[src/rtl/rf_port_arbiter.sv]
// Write-port arbiter and reset-clear sequencer for the RV32I register file.
// Shares one write port between execute, load and debug, and lends read port 1 to debug reads.
module rf_port_arbiter #(
   parameter int XLEN           = 32,
   parameter int AW             = 5,
   parameter bit CLEAR_ON_RESET = 1'b1
) (
   input  logic            clk,
   input  logic            rst_n,
   input  logic            ex_we,
   input  logic [AW-1:0]   ex_rd,
   input  logic [XLEN-1:0] ex_data,
   input  logic            ld_valid,
   output logic            ld_ready,
   input  logic [AW-1:0]   ld_rd,
   input  logic [XLEN-1:0] ld_data,
   input  logic [AW-1:0]   core_rs1,
   input  logic [AW-1:0]   core_rs2,
   output logic            core_stall,
   input  logic            dbg_req,
   input  logic            dbg_we,
   input  logic [AW-1:0]   dbg_addr,
   input  logic [XLEN-1:0] dbg_wdata,
   output logic            dbg_ack,
   output logic [XLEN-1:0] dbg_rdata,
   output logic            rf_regWrite,
   output logic [AW-1:0]   rf_rd,
   output logic [XLEN-1:0] rf_data,
   output logic [AW-1:0]   rf_rs1,
   output logic [AW-1:0]   rf_rs2,
   input  logic [XLEN-1:0] rf_output1
);

   typedef enum logic [1:0] {
      ST_CLEAR,
      ST_RUN,
      ST_DBG
   } state_t;

   localparam state_t        RESET_STATE = CLEAR_ON_RESET ? ST_CLEAR : ST_RUN;
   localparam logic          RESET_STALL = CLEAR_ON_RESET;
   localparam logic [AW-1:0] FIRST_IDX   = AW'(1);
   localparam logic [AW-1:0] LAST_IDX    = '1;

   state_t        state;
   state_t        state_nxt;
   logic [AW-1:0] clr_idx;
   logic          wr_sel;

   // NOTE: sequential state uses non-blocking assignments so every register
   // samples the pre-edge values; combinational logic below uses blocking.
   always_ff @(posedge clk or negedge rst_n) begin
      if (!rst_n) begin
         state      <= RESET_STATE;
         clr_idx    <= FIRST_IDX;
         core_stall <= RESET_STALL;
         dbg_ack    <= 1'b0;
         dbg_rdata  <= '0;
      end else begin
         state      <= state_nxt;
         core_stall <= (state_nxt != ST_RUN);
         dbg_ack    <= (state == ST_DBG);
         if (state == ST_CLEAR) clr_idx <= clr_idx + AW'(1);
         if (state == ST_DBG && !dbg_we)
            dbg_rdata <= (dbg_addr == '0) ? '0 : rf_output1;
      end
   end

   // NOTE: every output gets a default before the case so no latch is inferred.
   always_comb begin
      state_nxt = state;
      wr_sel    = 1'b0;
      rf_rd     = '0;
      rf_data   = '0;
      ld_ready  = 1'b0;
      rf_rs1    = core_rs1;

      case (state)
         ST_CLEAR: begin
            wr_sel = 1'b1;
            rf_rd  = clr_idx;
            if (clr_idx == LAST_IDX) state_nxt = ST_RUN;
         end

         ST_RUN: begin
            // Execute wins; a write to x0 is not a write and never blocks the load.
            if (ex_we && ex_rd != '0) begin
               wr_sel  = 1'b1;
               rf_rd   = ex_rd;
               rf_data = ex_data;
            end else begin
               ld_ready = 1'b1;
               if (ld_valid && ld_rd != '0) begin
                  wr_sel  = 1'b1;
                  rf_rd   = ld_rd;
                  rf_data = ld_data;
               end
            end
            if (dbg_req && !dbg_ack) state_nxt = ST_DBG;
         end

         ST_DBG: begin
            state_nxt = ST_RUN;
            if (dbg_we) begin
               if (dbg_addr != '0) begin
                  wr_sel  = 1'b1;
                  rf_rd   = dbg_addr;
                  rf_data = dbg_wdata;
               end
            end else begin
               rf_rs1 = dbg_addr;
            end
         end

         default: state_nxt = RESET_STATE;
      endcase
   end

   // The reset state is CLEAR, so the write enable is gated to stay quiet while reset is held.
   assign rf_regWrite = wr_sel & rst_n;
   assign rf_rs2      = core_rs2;

endmodule
[config.mk]
export PLATFORM = ihp-sg13g2
export DESIGN_NAME = rf_port_arbiter
export DESIGN_NICKNAME = d
export VERILOG_FILES = /design/src/rtl/rf_port_arbiter.sv
export SDC_FILE = /design/constraint.sdc
export NUM_CORES = 1
export LEC_CHECK = 0
export BUFFER_PORTS_ARGS = -buffer_cell sg13g2_buf_2
export CORE_ASPECT_RATIO = 1.2
export CORE_MARGIN = 22
export CORE_UTILIZATION = 30
export DETAILED_ROUTE_END_ITERATION = 8
export PLACE_DENSITY = 0.68
export SLEW_MARGIN = 20
export SYNTH_ARGS = -nofsm -noshare
export SYNTH_HDL_FRONTEND = slang
export SYNTH_SLANG_ARGS = --single-unit
[constraint.sdc]
create_clock -name clk -period 1.2 [get_ports clk]
set_input_delay 0.06 -clock clk [delete_from_list [all_inputs] [get_ports clk]]
set_output_delay 0.06 -clock clk [all_outputs]
set_load 0.02 [all_outputs]
==> out/metrics.cfg, run 1 <==
[finish]
multiInputGateArea_um2=2518
diodes=0
instances_no_fill=644
fillers=1013
final_area_um2=7980
seq_area_um2=2012
syn2layout_area_growth_pct=57.41
drive_gt1_share_pct=49.38
num-nets-final=798

[die]
nWellTaps=0
core_area_um2=16580
start_util_pct=30.57
die_h_um=186.4
ios=242
rows=37
die-width_um=162.7
die-area_um2=30320

[global_route]
grt_max_degree=9
metal2_usage_pct=17.75
top_usage_layer=Metal2
antenna_found_initial=0
grt_pass1_wl_mm=25.94
grt_overflow=0
grtUsageTotal_pct=7.799
use_metal4_pct=0.03061
use_metal3_pct=13.84
grt_pass1_vias=3612

[setup_path]
arrival_ns=1.12
start_kind=flip-flop
rrSetupSlack_ns=0.13
cp-startpoint=state[1]$_DFF_PN0_
critPathRequiredTime_ns=1.14
r2r-start=state[0]$_DFF_PN0_
path_max_fanout=8
endpoint_kind=output port
worstSetupPathType=flip-flop to output port

[timing]
rsz0062_at_grt=yes
finalWorstSetupSlack_ns=0.02436
drv_fanout=0
relSlewSlack_pct=88.05
fmax_ghz=0.8506
min_period_over_period_pct=97.97
clock_skew_ns=0.003896
min_period_ns=1.176
setup-violations-final=0
hold_violations=0
tightest_slew_ns=0.2996
slew_viol_final=0

[synthesis]
avgSynthCellArea_um2=13.81
synth_seq_area_share_pct=39.63
syn_area_um2=5069
yosysWarnings=1
syn_inst=367
synth_seq_cells=41
synth_cell_types=29
synth_nets=526

[drt]
via_count=3419
vias_per_cell=5.309
wl_per_cell_um=28.17
drtIter0Drc=190
post-route-drc-count=0
first_pass_iters=6
antenna_left=0
routed_wl_mm=18.14

[clocking]
cts_tree=done
clock_sinks=41
cts_max_level=3
cts_max_path_buffers=2
clk_latency_ns=0.17
clk_pin_slew_ns=0.03
root_buffer=buf_8
cts_hold_buf=0
numCtsBuffers=9

[placed_design]
io_buffers=231
place.gp.congestion=0.6270
dpl_cell_area_um2=7325
dpl.cell_count=622
dp_hpwl_mm=15.86
pre_cts_ws_ns=0.05169

[run_status]
status=finished, final reports clean

[pwr]
intPower_w=0.004643
power.leakage_nw=598.5
seq_power_share_pct=44.8
p_sw_w=0.002151
combPwrFrac_pct=41.4
power_density_nw_per_um2=851.5
p_sw_share_pct=31.66
ir_drop_v=0.01116
clockPowerShare_pct=13.8

[min_path]
hold_class=input pin to flip-flop
hp-start=rf_output1[20]

[flow_run]
maxCapViolations=0

-- path summary, 6_finish.rpt --
path / to / cells past startpoint
max: rf_data[12] / 8
max reg2reg: dbg_rdata[11]$_DFFE_PN0P_ / 7
min reg2reg: dbg_rdata[20]$_DFFE_PN0P_ / 2
min: dbg_rdata[20]$_DFFE_PN0P_ / 3
min in group asynchronous: dbg_ack$_DFF_PN0_ / 1
max in group asynchronous: dbg_rdata[21]$_DFFE_PN0P_ / 2
-- registers in the layout (all words and copies together) (netlist names) --
signal and cells:
dbg_rdata 32, dbg_ack 1, state 2, core_stall 1, clr_idx 5
-- area by class of cell --
type,count,share of cell area (%)
timing repair buffer,292,37.29
clock inverter,7,0.4775
clock buffer,9,2.660
multi-input combinational,254,31.56
inverter,41,2.797
sequential,41,25.22
-- critical path, cell delays in order (launching register included) --
cell and delay, ns:
dfrbpq_2 0.21, buf_1 0.08, nor2b_2 0.10, buf_8 0.12, buf_8 0.08, and2_1 0.09, a22oi_1 0.05, o21ai_1 0.07
buf_2 0.13
-- logic make-up after synthesis --
group / after synthesis / synth area share, %
AND/OR/NAND/NOR: 127 / 23.56
AO/OA/AOI/OAI: 119 / 23.17
buffers and inverters: 72 / 11.06
flip-flops: 41 / 39.63
XOR/XNOR: 4 / 1.146
multiplexers: 4 / 1.432
-- per-layer routing --
metal,wire length (um),vias to the layer above
Metal1,-,1816
Metal2,8757,1540
Metal3,9169,61
Metal4,198,2
Metal5,14,-
-- Yosys cell counts --
cell type  number  area (um2)
o21ai_1        71       644.1
dfrbpq_1       41        2009
inv_1          41       223.2
a22oi_1        37       401.4
and2_1         36       326.6
nand2_1        36       261.3
nand2_2        31       337.5
buf_2          14       127.0
buf_1          10       72.58
nand3_1         7       63.50
a21o_1          5       63.50
a21oi_1         4       36.29
buf_8           4       94.35
mux2_1          4       72.58
buf_4           3       43.55
nand2b_1        3       27.22
xnor2_1         3       43.55
nand3b_1        2       25.40
nand4_1         2       21.77
nor2b_1         2       18.14
nor2b_2         2       25.40
nor4_2          2       43.55
a21o_2          1       14.52
a21oi_2         1       14.52
nor2_1          1       7.258
nor3_2          1       16.33
nor4_1          1       10.89
or2_1           1       9.072
xor2_1          1       14.52
-- cell usage in the layout (no fill, tap or decap), drive strengths merged --
cell type    n
nor3         1
dfrbpq      41
buf        301
nor4         3
nor2b        4
inv         48
a21oi        5
nor2         1
nand2b       3
xnor2        3
nand3b       2
a22oi       37
and2        36
mux2         4
nand3        7
nand4        2
nand2       67
or2          1
xor2         1
a21o         6
o21ai       71
-- power by group through the flow --
stage               registers [W]  clock network [W]  logic (W)
floorplan                 0.00331                  0    0.00111
global placement          0.00305                  0    0.00256
detailed placement        0.00305                  0    0.00260
CTS                       0.00305           0.000956    0.00262
global route              0.00310            0.00101    0.00303
finish                    0.00304           0.000935    0.00282
-- repair_timing --
action	4_1_cts	5_1_grt
pin swaps	1	12
endpoints found under the setup margin	37	38
resized for setup	12	40
setup buffers	3	5
-- stage by stage --
stage	setup TNS [ns]	power [W]	util, %	hold slack, ns
floorplan	0	0.004420	-	0.1570
global placement	0	0.005610	44.17	0.1201
detailed placement	0	0.005653	44.17	0.1201
CTS	0	0.006627	46.12	0.03987
global route	-0.4178	0.007136	48.12	0.03687
finish	0	0.006795	48.12	0.05085
No activity file was read; power rests on OpenSTA's default activity.
==> run 2, diff against run 1 <==
--- a/config.mk
+++ b/config.mk
@@ -10,7 +10,7 @@
 export CORE_MARGIN = 22
 export CORE_UTILIZATION = 30
 export DETAILED_ROUTE_END_ITERATION = 8
-export PLACE_DENSITY = 0.68
+export PLACE_DENSITY = 0.64
 export SLEW_MARGIN = 20
 export SYNTH_ARGS = -nofsm -noshare
 export SYNTH_HDL_FRONTEND = slang
==> out/metrics.cfg, run 2 (synthesis results as in run 1) <==
[finish]
top_register=dbg_rdata  ; unchanged
final_cell_mix=238 x buf_2, 71 x o21ai_1, 48 x inv_1, 39 x dfrbpq_1, 37 x a22oi_1  ; was 240 x buf_2, 71 x o21ai_1, 48 x inv_1, 39 x dfrbpq_1, 37 x a22oi_1
num-nets-final=799  ; was 798
seq_area_um2=2012  ; unchanged
fillers=1032  ; was 1013
diodes=0  ; unchanged
syn2layout_area_growth_pct=56.01  ; was 57.41%
layout_commonest_cell=buf_2  ; unchanged
reg.largest.list=dbg_rdata x32, clr_idx x5, state x2  ; unchanged
drive_gt1_share_pct=49.30  ; was 49.38%
final_util_pct=47.70  ; was 48.12%
instances_no_fill=645  ; was 644
largest_register_ff_count=32  ; unchanged
multiInputGateArea_um2=2522  ; was 2518 um2

[clocking]
clk_pin_slew_ns=0.03  ; about the same
clk_latency_ns=0.17  ; about the same
cts_max_path_buffers=2  ; unchanged
numCtsBuffers=9  ; unchanged
root_buffer=buf_8  ; unchanged
cts_max_level=3  ; unchanged
clock_sinks=41  ; unchanged
cts_tree=done  ; unchanged
cts_hold_buf=0  ; unchanged

[die]
die_h_um=186.4  ; unchanged
rows=37  ; unchanged
core_area_um2=16580  ; unchanged
die-area_um2=30320  ; unchanged
ios=242  ; unchanged
nWellTaps=0  ; unchanged
start_util_pct=30.57  ; unchanged
die-width_um=162.7  ; unchanged

[setup_path]
path_buf_inv=3  ; was 4
arrival_ns=1.14  ; was 1.12 ns
critPathMaxStageDelay_ns=0.21  ; about the same
r2r-start=state[0]$_DFF_PN0_  ; unchanged
path_max_fanout=8  ; unchanged
cpMostUsedCell=buf_8  ; unchanged
cp_top_family=buffers and inverters  ; unchanged
crit_chain=nand3b_1, a21oi_2, buf_8, buf_8, a22oi_1, o21ai_1, buf_2  ; was buf_1, nor2b_2, buf_8, buf_8, and2_1, a22oi_1, o21ai_1, buf_2
reg2reg_depth=8  ; was 7
cp_slowest_cell=dfrbpq_2  ; unchanged
start_kind=flip-flop  ; unchanged
endpoint_kind=output port  ; unchanged
critPathRequiredTime_ns=1.14  ; about the same
r2r-end=dbg_rdata[25]$_DFFE_PN0P_  ; was dbg_rdata[11]$_DFFE_PN0P_
rrSetupSlack_ns=0.09  ; was 0.13 ns
worstSetupPathType=flip-flop to output port  ; unchanged

[drt]
first_pass_iters=4  ; was 6
wl_per_cell_um=28.04  ; was 28.17 um
drtIter0Drc=133  ; was 190
routed_wl_mm=18.08  ; was 18.14 mm
vias_per_cell=5.268  ; was 5.309
antenna_left=0  ; unchanged
via_count=3398  ; was 3419
post-route-drc-count=0  ; unchanged

[placed_design]
io_buffers=231  ; unchanged
dp_hpwl_mm=15.85  ; was 15.86 mm
place.gp.congestion=0.6264  ; was 0.6270
pre_cts_ws_ns=0.03344  ; was 0.05169 ns
dpl.cell_count=619  ; was 622

[pwr]
power.leakage_nw=593.9  ; was 598.5 nW
ir_drop_v=0.01444  ; was 0.01116 V
power_density_nw_per_um2=839.5  ; was 851.5 nW/um2

[timing]
hold_violations=0  ; unchanged
min_period_over_period_pct=99.79  ; was 97.97%
clock_skew_ns=0.003165  ; was 0.003896 ns
slew_viol_final=0  ; unchanged
fmax_ghz=0.8351  ; was 0.8506 GHz
relSlewSlack_pct=91.01  ; was 88.05%
hold_slack_ns=0.05011  ; was 0.05085 ns
finalWorstSetupSlack_ns=0.002577  ; was 0.02436 ns
min_period_ns=1.197  ; was 1.176 ns
drv_fanout=0  ; unchanged
rsz0062_at_grt=yes  ; unchanged
tightest_slew_ns=0.2254  ; was 0.2996 ns
setup-violations-final=0  ; unchanged

[min_path]
hold_class=input pin to flip-flop  ; unchanged
hold_end=dbg_rdata[10]$_DFFE_PN0P_  ; was dbg_rdata[20]$_DFFE_PN0P_
hold_depth=3  ; unchanged
hp-start=rf_output1[10]  ; was rf_output1[20]

[global_route]
grt_pass1_wl_mm=25.34  ; was 25.94 mm
grtUsageTotal_pct=7.657  ; was 7.799%
grt_overflow=0  ; unchanged
grt_max_degree=9  ; unchanged
antenna_found_initial=0  ; unchanged
grt_pass1_vias=3495  ; was 3612

[run_status]
status=finished, final reports clean  ; unchanged

[flow_run]
maxCapViolations=0  ; unchanged

## run 2: layout make-up
class                           instances  area share (%)
Clock buffer                            9           2.684
Clock inverter                          7          0.4818
Inverter                               41           2.822
Multi-Input combinational cell        254           31.89
Sequential cell                        41           25.44
Timing Repair Buffer                  293           36.68
## run 2: worst register-to-register path, stage delays in order (launching register included)
cell      delay (ns)
dfrbpq_2        0.20
buf_1           0.07
buf_4           0.09
nor2b_2         0.09
nor2b_2         0.15
buf_8           0.11
buf_1           0.10
nand2_1         0.08
o21ai_1         0.09
## run 2: layer usage
metal   up-vias  routed length (um)  GRT usage (%)
Metal2     1536                8694          18.03
Metal1     1809                   -              -
Metal3       53                9123          13.14
Metal4        0                 264        0.03061
Metal5        -                   0              0
## run 2: per-stage QoR
stage                     total power [W]  setup TNS, ns  cell area, um2
final                            0.006639              0            7909
after CTS                        0.006591      -0.007250            7711
after global placement           0.005568              0            7363
after global routing             0.006981         -2.214            7909
after floorplan                  0.004420              0            5069
after detailed placement         0.005611              0            7363
## run 2: worst max path at each step
stage	endpoint	startpoint	slack [ns]	cells past startpoint
detailed placement	rf_data[24]	state[0]$_DFF_PN0_	0.03	7
CTS	rf_data[11]	state[1]$_DFF_PN0_	-0.007	6
finish	rf_data[29]	state[1]$_DFF_PN0_	0.003	7
global placement	rf_data[26]	state[0]$_DFF_PN0_	0.10	7
global route	rf_data[24]	state[1]$_DFF_PN0_	-0.11	7
floorplan	rf_data[10]	state[0]$_DFF_PN0_	0.24	6
## run 2: report_power, final
group	internal, W	switching (W)
combinational	0.00121	0.00148
clock	0.000568	0.000362
sequential	0.00279	0.000241
total	0.00456	0.00208
## run 2: what timing repair did
action,in CTS,in global routing
hold endpoints to repair,0,0
endpoints found under the setup margin,38,37
pin swaps,2,12
gates resized for setup,15,24
setup buffers,4,6
==> run 3, diff against run 2 <==
--- a/config.mk
+++ b/config.mk
@@ -6,7 +6,6 @@
 export NUM_CORES = 1
 export LEC_CHECK = 0
 export BUFFER_PORTS_ARGS = -buffer_cell sg13g2_buf_2
-export CORE_ASPECT_RATIO = 1.2
 export CORE_MARGIN = 22
 export CORE_UTILIZATION = 30
 export DETAILED_ROUTE_END_ITERATION = 8
==> out/metrics.cfg, run 3 (synthesis results as in run 1) <==
[drt]
via_count=3650  ; was 3398
drtIter0Drc=176  ; was 133
post-route-drc-count=0  ; unchanged
first_pass_iters=4  ; unchanged
vias_per_cell=5.344  ; was 5.268
antenna_left=0  ; unchanged
wl_per_cell_um=28.14  ; was 28.04 um
routed_wl_mm=19.22  ; was 18.08 mm

[clocking]
numCtsBuffers=9  ; unchanged
clk_pin_slew_ns=0.04  ; was 0.03 ns
clock_sinks=41  ; unchanged
root_buffer=buf_4  ; was buf_8
clk_latency_ns=0.23  ; was 0.17 ns
cts_tree=done  ; unchanged
cts_max_level=3  ; unchanged
cts_max_path_buffers=2  ; unchanged

[run_status]
violations=negative setup slack
status=complete, but fails checks  ; was finished, final reports clean

[global_route]
grt_overflow=0  ; unchanged
grtUsageTotal_pct=8.194  ; was 7.657%
grt_pass1_vias=3668  ; was 3495
antenna_found_initial=0  ; unchanged
grt_pass1_wl_mm=27.20  ; was 25.34 mm
grt_max_degree=9  ; unchanged

[setup_path]
arrival_ns=1.20  ; was 1.14 ns
critPathRequiredTime_ns=1.14  ; about the same
path_max_fanout=6  ; was 8
endpoint_kind=output port  ; unchanged
start_kind=flip-flop  ; unchanged
worstSetupPathType=flip-flop to output port  ; unchanged

[placed_design]
dpl_cell_area_um2=7243  ; was 7363 um2
io_buffers=231  ; unchanged
place.gp.congestion=0.6508  ; was 0.6264
dp_hpwl_mm=15.85  ; about the same
pre_cts_ws_ns=0.04962  ; was 0.03344 ns

[finish]
layout_commonest_cell=buf_2  ; unchanged
num-nets-final=837  ; was 799
final_util_pct=50.87  ; was 47.70%
reg.largest.list=dbg_rdata x32, clr_idx x5, state x2  ; unchanged
top_register=dbg_rdata  ; unchanged
drive_gt1_share_pct=46.85  ; was 49.30%
diodes=0  ; unchanged
final_area_um2=8473  ; was 7909 um2
final_cell_mix=238 x buf_2, 71 x o21ai_1, 47 x inv_1, 39 x dfrbpq_1, 37 x a22oi_1  ; was 238 x buf_2, 71 x o21ai_1, 48 x inv_1, 39 x dfrbpq_1, 37 x a22oi_1
syn2layout_area_growth_pct=67.14  ; was 56.01%
largest_register_ff_count=32  ; unchanged

[die]
ios=242  ; unchanged
core_area_um2=16660  ; was 16580 um2
die_h_um=174.0  ; was 186.4 um
die-width_um=174.0  ; was 162.7 um
die-area_um2=30270  ; was 30320 um2
start_util_pct=30.44  ; was 30.57%
rows=34  ; was 37
nWellTaps=0  ; unchanged

[timing]
fmax_ghz=0.7938  ; was 0.8351 GHz
clock_skew_ns=0.002422  ; was 0.003165 ns
min_period_ns=1.260  ; was 1.197 ns
slew_viol_final=0  ; unchanged
drv_fanout=0  ; unchanged
hold_violations=0  ; unchanged
min_period_over_period_pct=105.0  ; was 99.79%
rsz0062_at_grt=yes  ; unchanged
finalWorstSetupSlack_ns=-0.05972  ; was 0.002577 ns
setup-violations-final=29  ; was 0
tightest_slew_ns=0.3116  ; was 0.2254 ns
relSlewSlack_pct=87.57  ; was 91.01%

[pwr]
power_density_nw_per_um2=781.2  ; was 839.5 nW/um2
ir_drop_v=0.01161  ; was 0.01444 V
power.leakage_nw=580.8  ; was 593.9 nW

[min_path]
hold_class=input pin to asynchronous set/reset pin  ; was input pin to flip-flop

[flow_run]
maxCapViolations=0  ; unchanged

run 3: repair_timing:
item | 4_1_cts | 5_1_grt
cloned | 0 | 0
setup endpoints to repair | 41 | 42
hold endpoints to repair | 32 | 1
hold buffers | 32 | 1
setup buffers | 10 | 7
resized for setup | 22 | 32
pin swaps | 2 | 12
run 3: worst max-delay path, cell delays in order (launching register included):
cell and delay [ns]:
dfrbpq_2 0.21, nand3b_1 0.12, a21oi_2 0.09, nand2_2 0.12
buf_2 0.12, buf_8 0.08, o21ai_1 0.11, buf_2 0.13
run 3: per-layer routing:
metal	routed length, um	GRT usage, %	part of all wire (%)
Metal2	9341	18.63	49
Metal3	9444	14.43	49
Metal4	383	0.05965	2.0
Metal5	51	0.08059	0.27
run 3: final cells by class:
type                            count  area (um2)
Multi-Input combinational cell    254        2524
Clock buffer                        9       130.6
Inverter                           41       225.0
Sequential cell                    41        2012
Timing Repair Buffer              331        3544
Fill cell                         980        8183
Clock inverter                      7       38.10
run 3: per-stage QoR:
stage / TNS [ns] / cells / power, W / hold WS, ns
6_report: -0.6998 / 683 / 0.006620 / 0.08130
5_1_grt: -4.346 / 683 / 0.006969 / 0.06253
4_1_cts: -0.4296 / 675 / 0.006380 / 0.01391
3_5_place_dp: 0 / 617 / 0.005601 / 0.1201
3_3_place_gp: 0 / 617 / 0.005556 / 0.1201
2_1_floorplan: 0 / 367 / 0.004420 / 0.1570
run 3: power by group:
group	total (W)	switching, W	internal, W
clock network	0.000620	0.000326	0.000293
logic	0.00298	0.00154	0.00143
registers	0.00302	0.000246	0.00278
run 3: path summary, 6_finish.rpt:
path | start | slack, ns | endpoint | cells after the start
max reg2reg | state[1]$_DFF_PN0_ | 0.09 | dbg_rdata[26]$_DFFE_PN0P_ | 7
min | rst_n | 0.08 | dbg_rdata[16]$_DFFE_PN0P_ | 1
min reg2reg | dbg_rdata[15]$_DFFE_PN0P_ | 0.29 | dbg_rdata[15]$_DFFE_PN0P_ | 2
max | state[1]$_DFF_PN0_ | -0.06 | rf_data[10] | 7
min in group clk | dbg_we | 0.11 | dbg_rdata[25]$_DFFE_PN0P_ | 4
max in group asynchronous | rst_n | 0.74 | dbg_rdata[13]$_DFFE_PN0P_ | 3
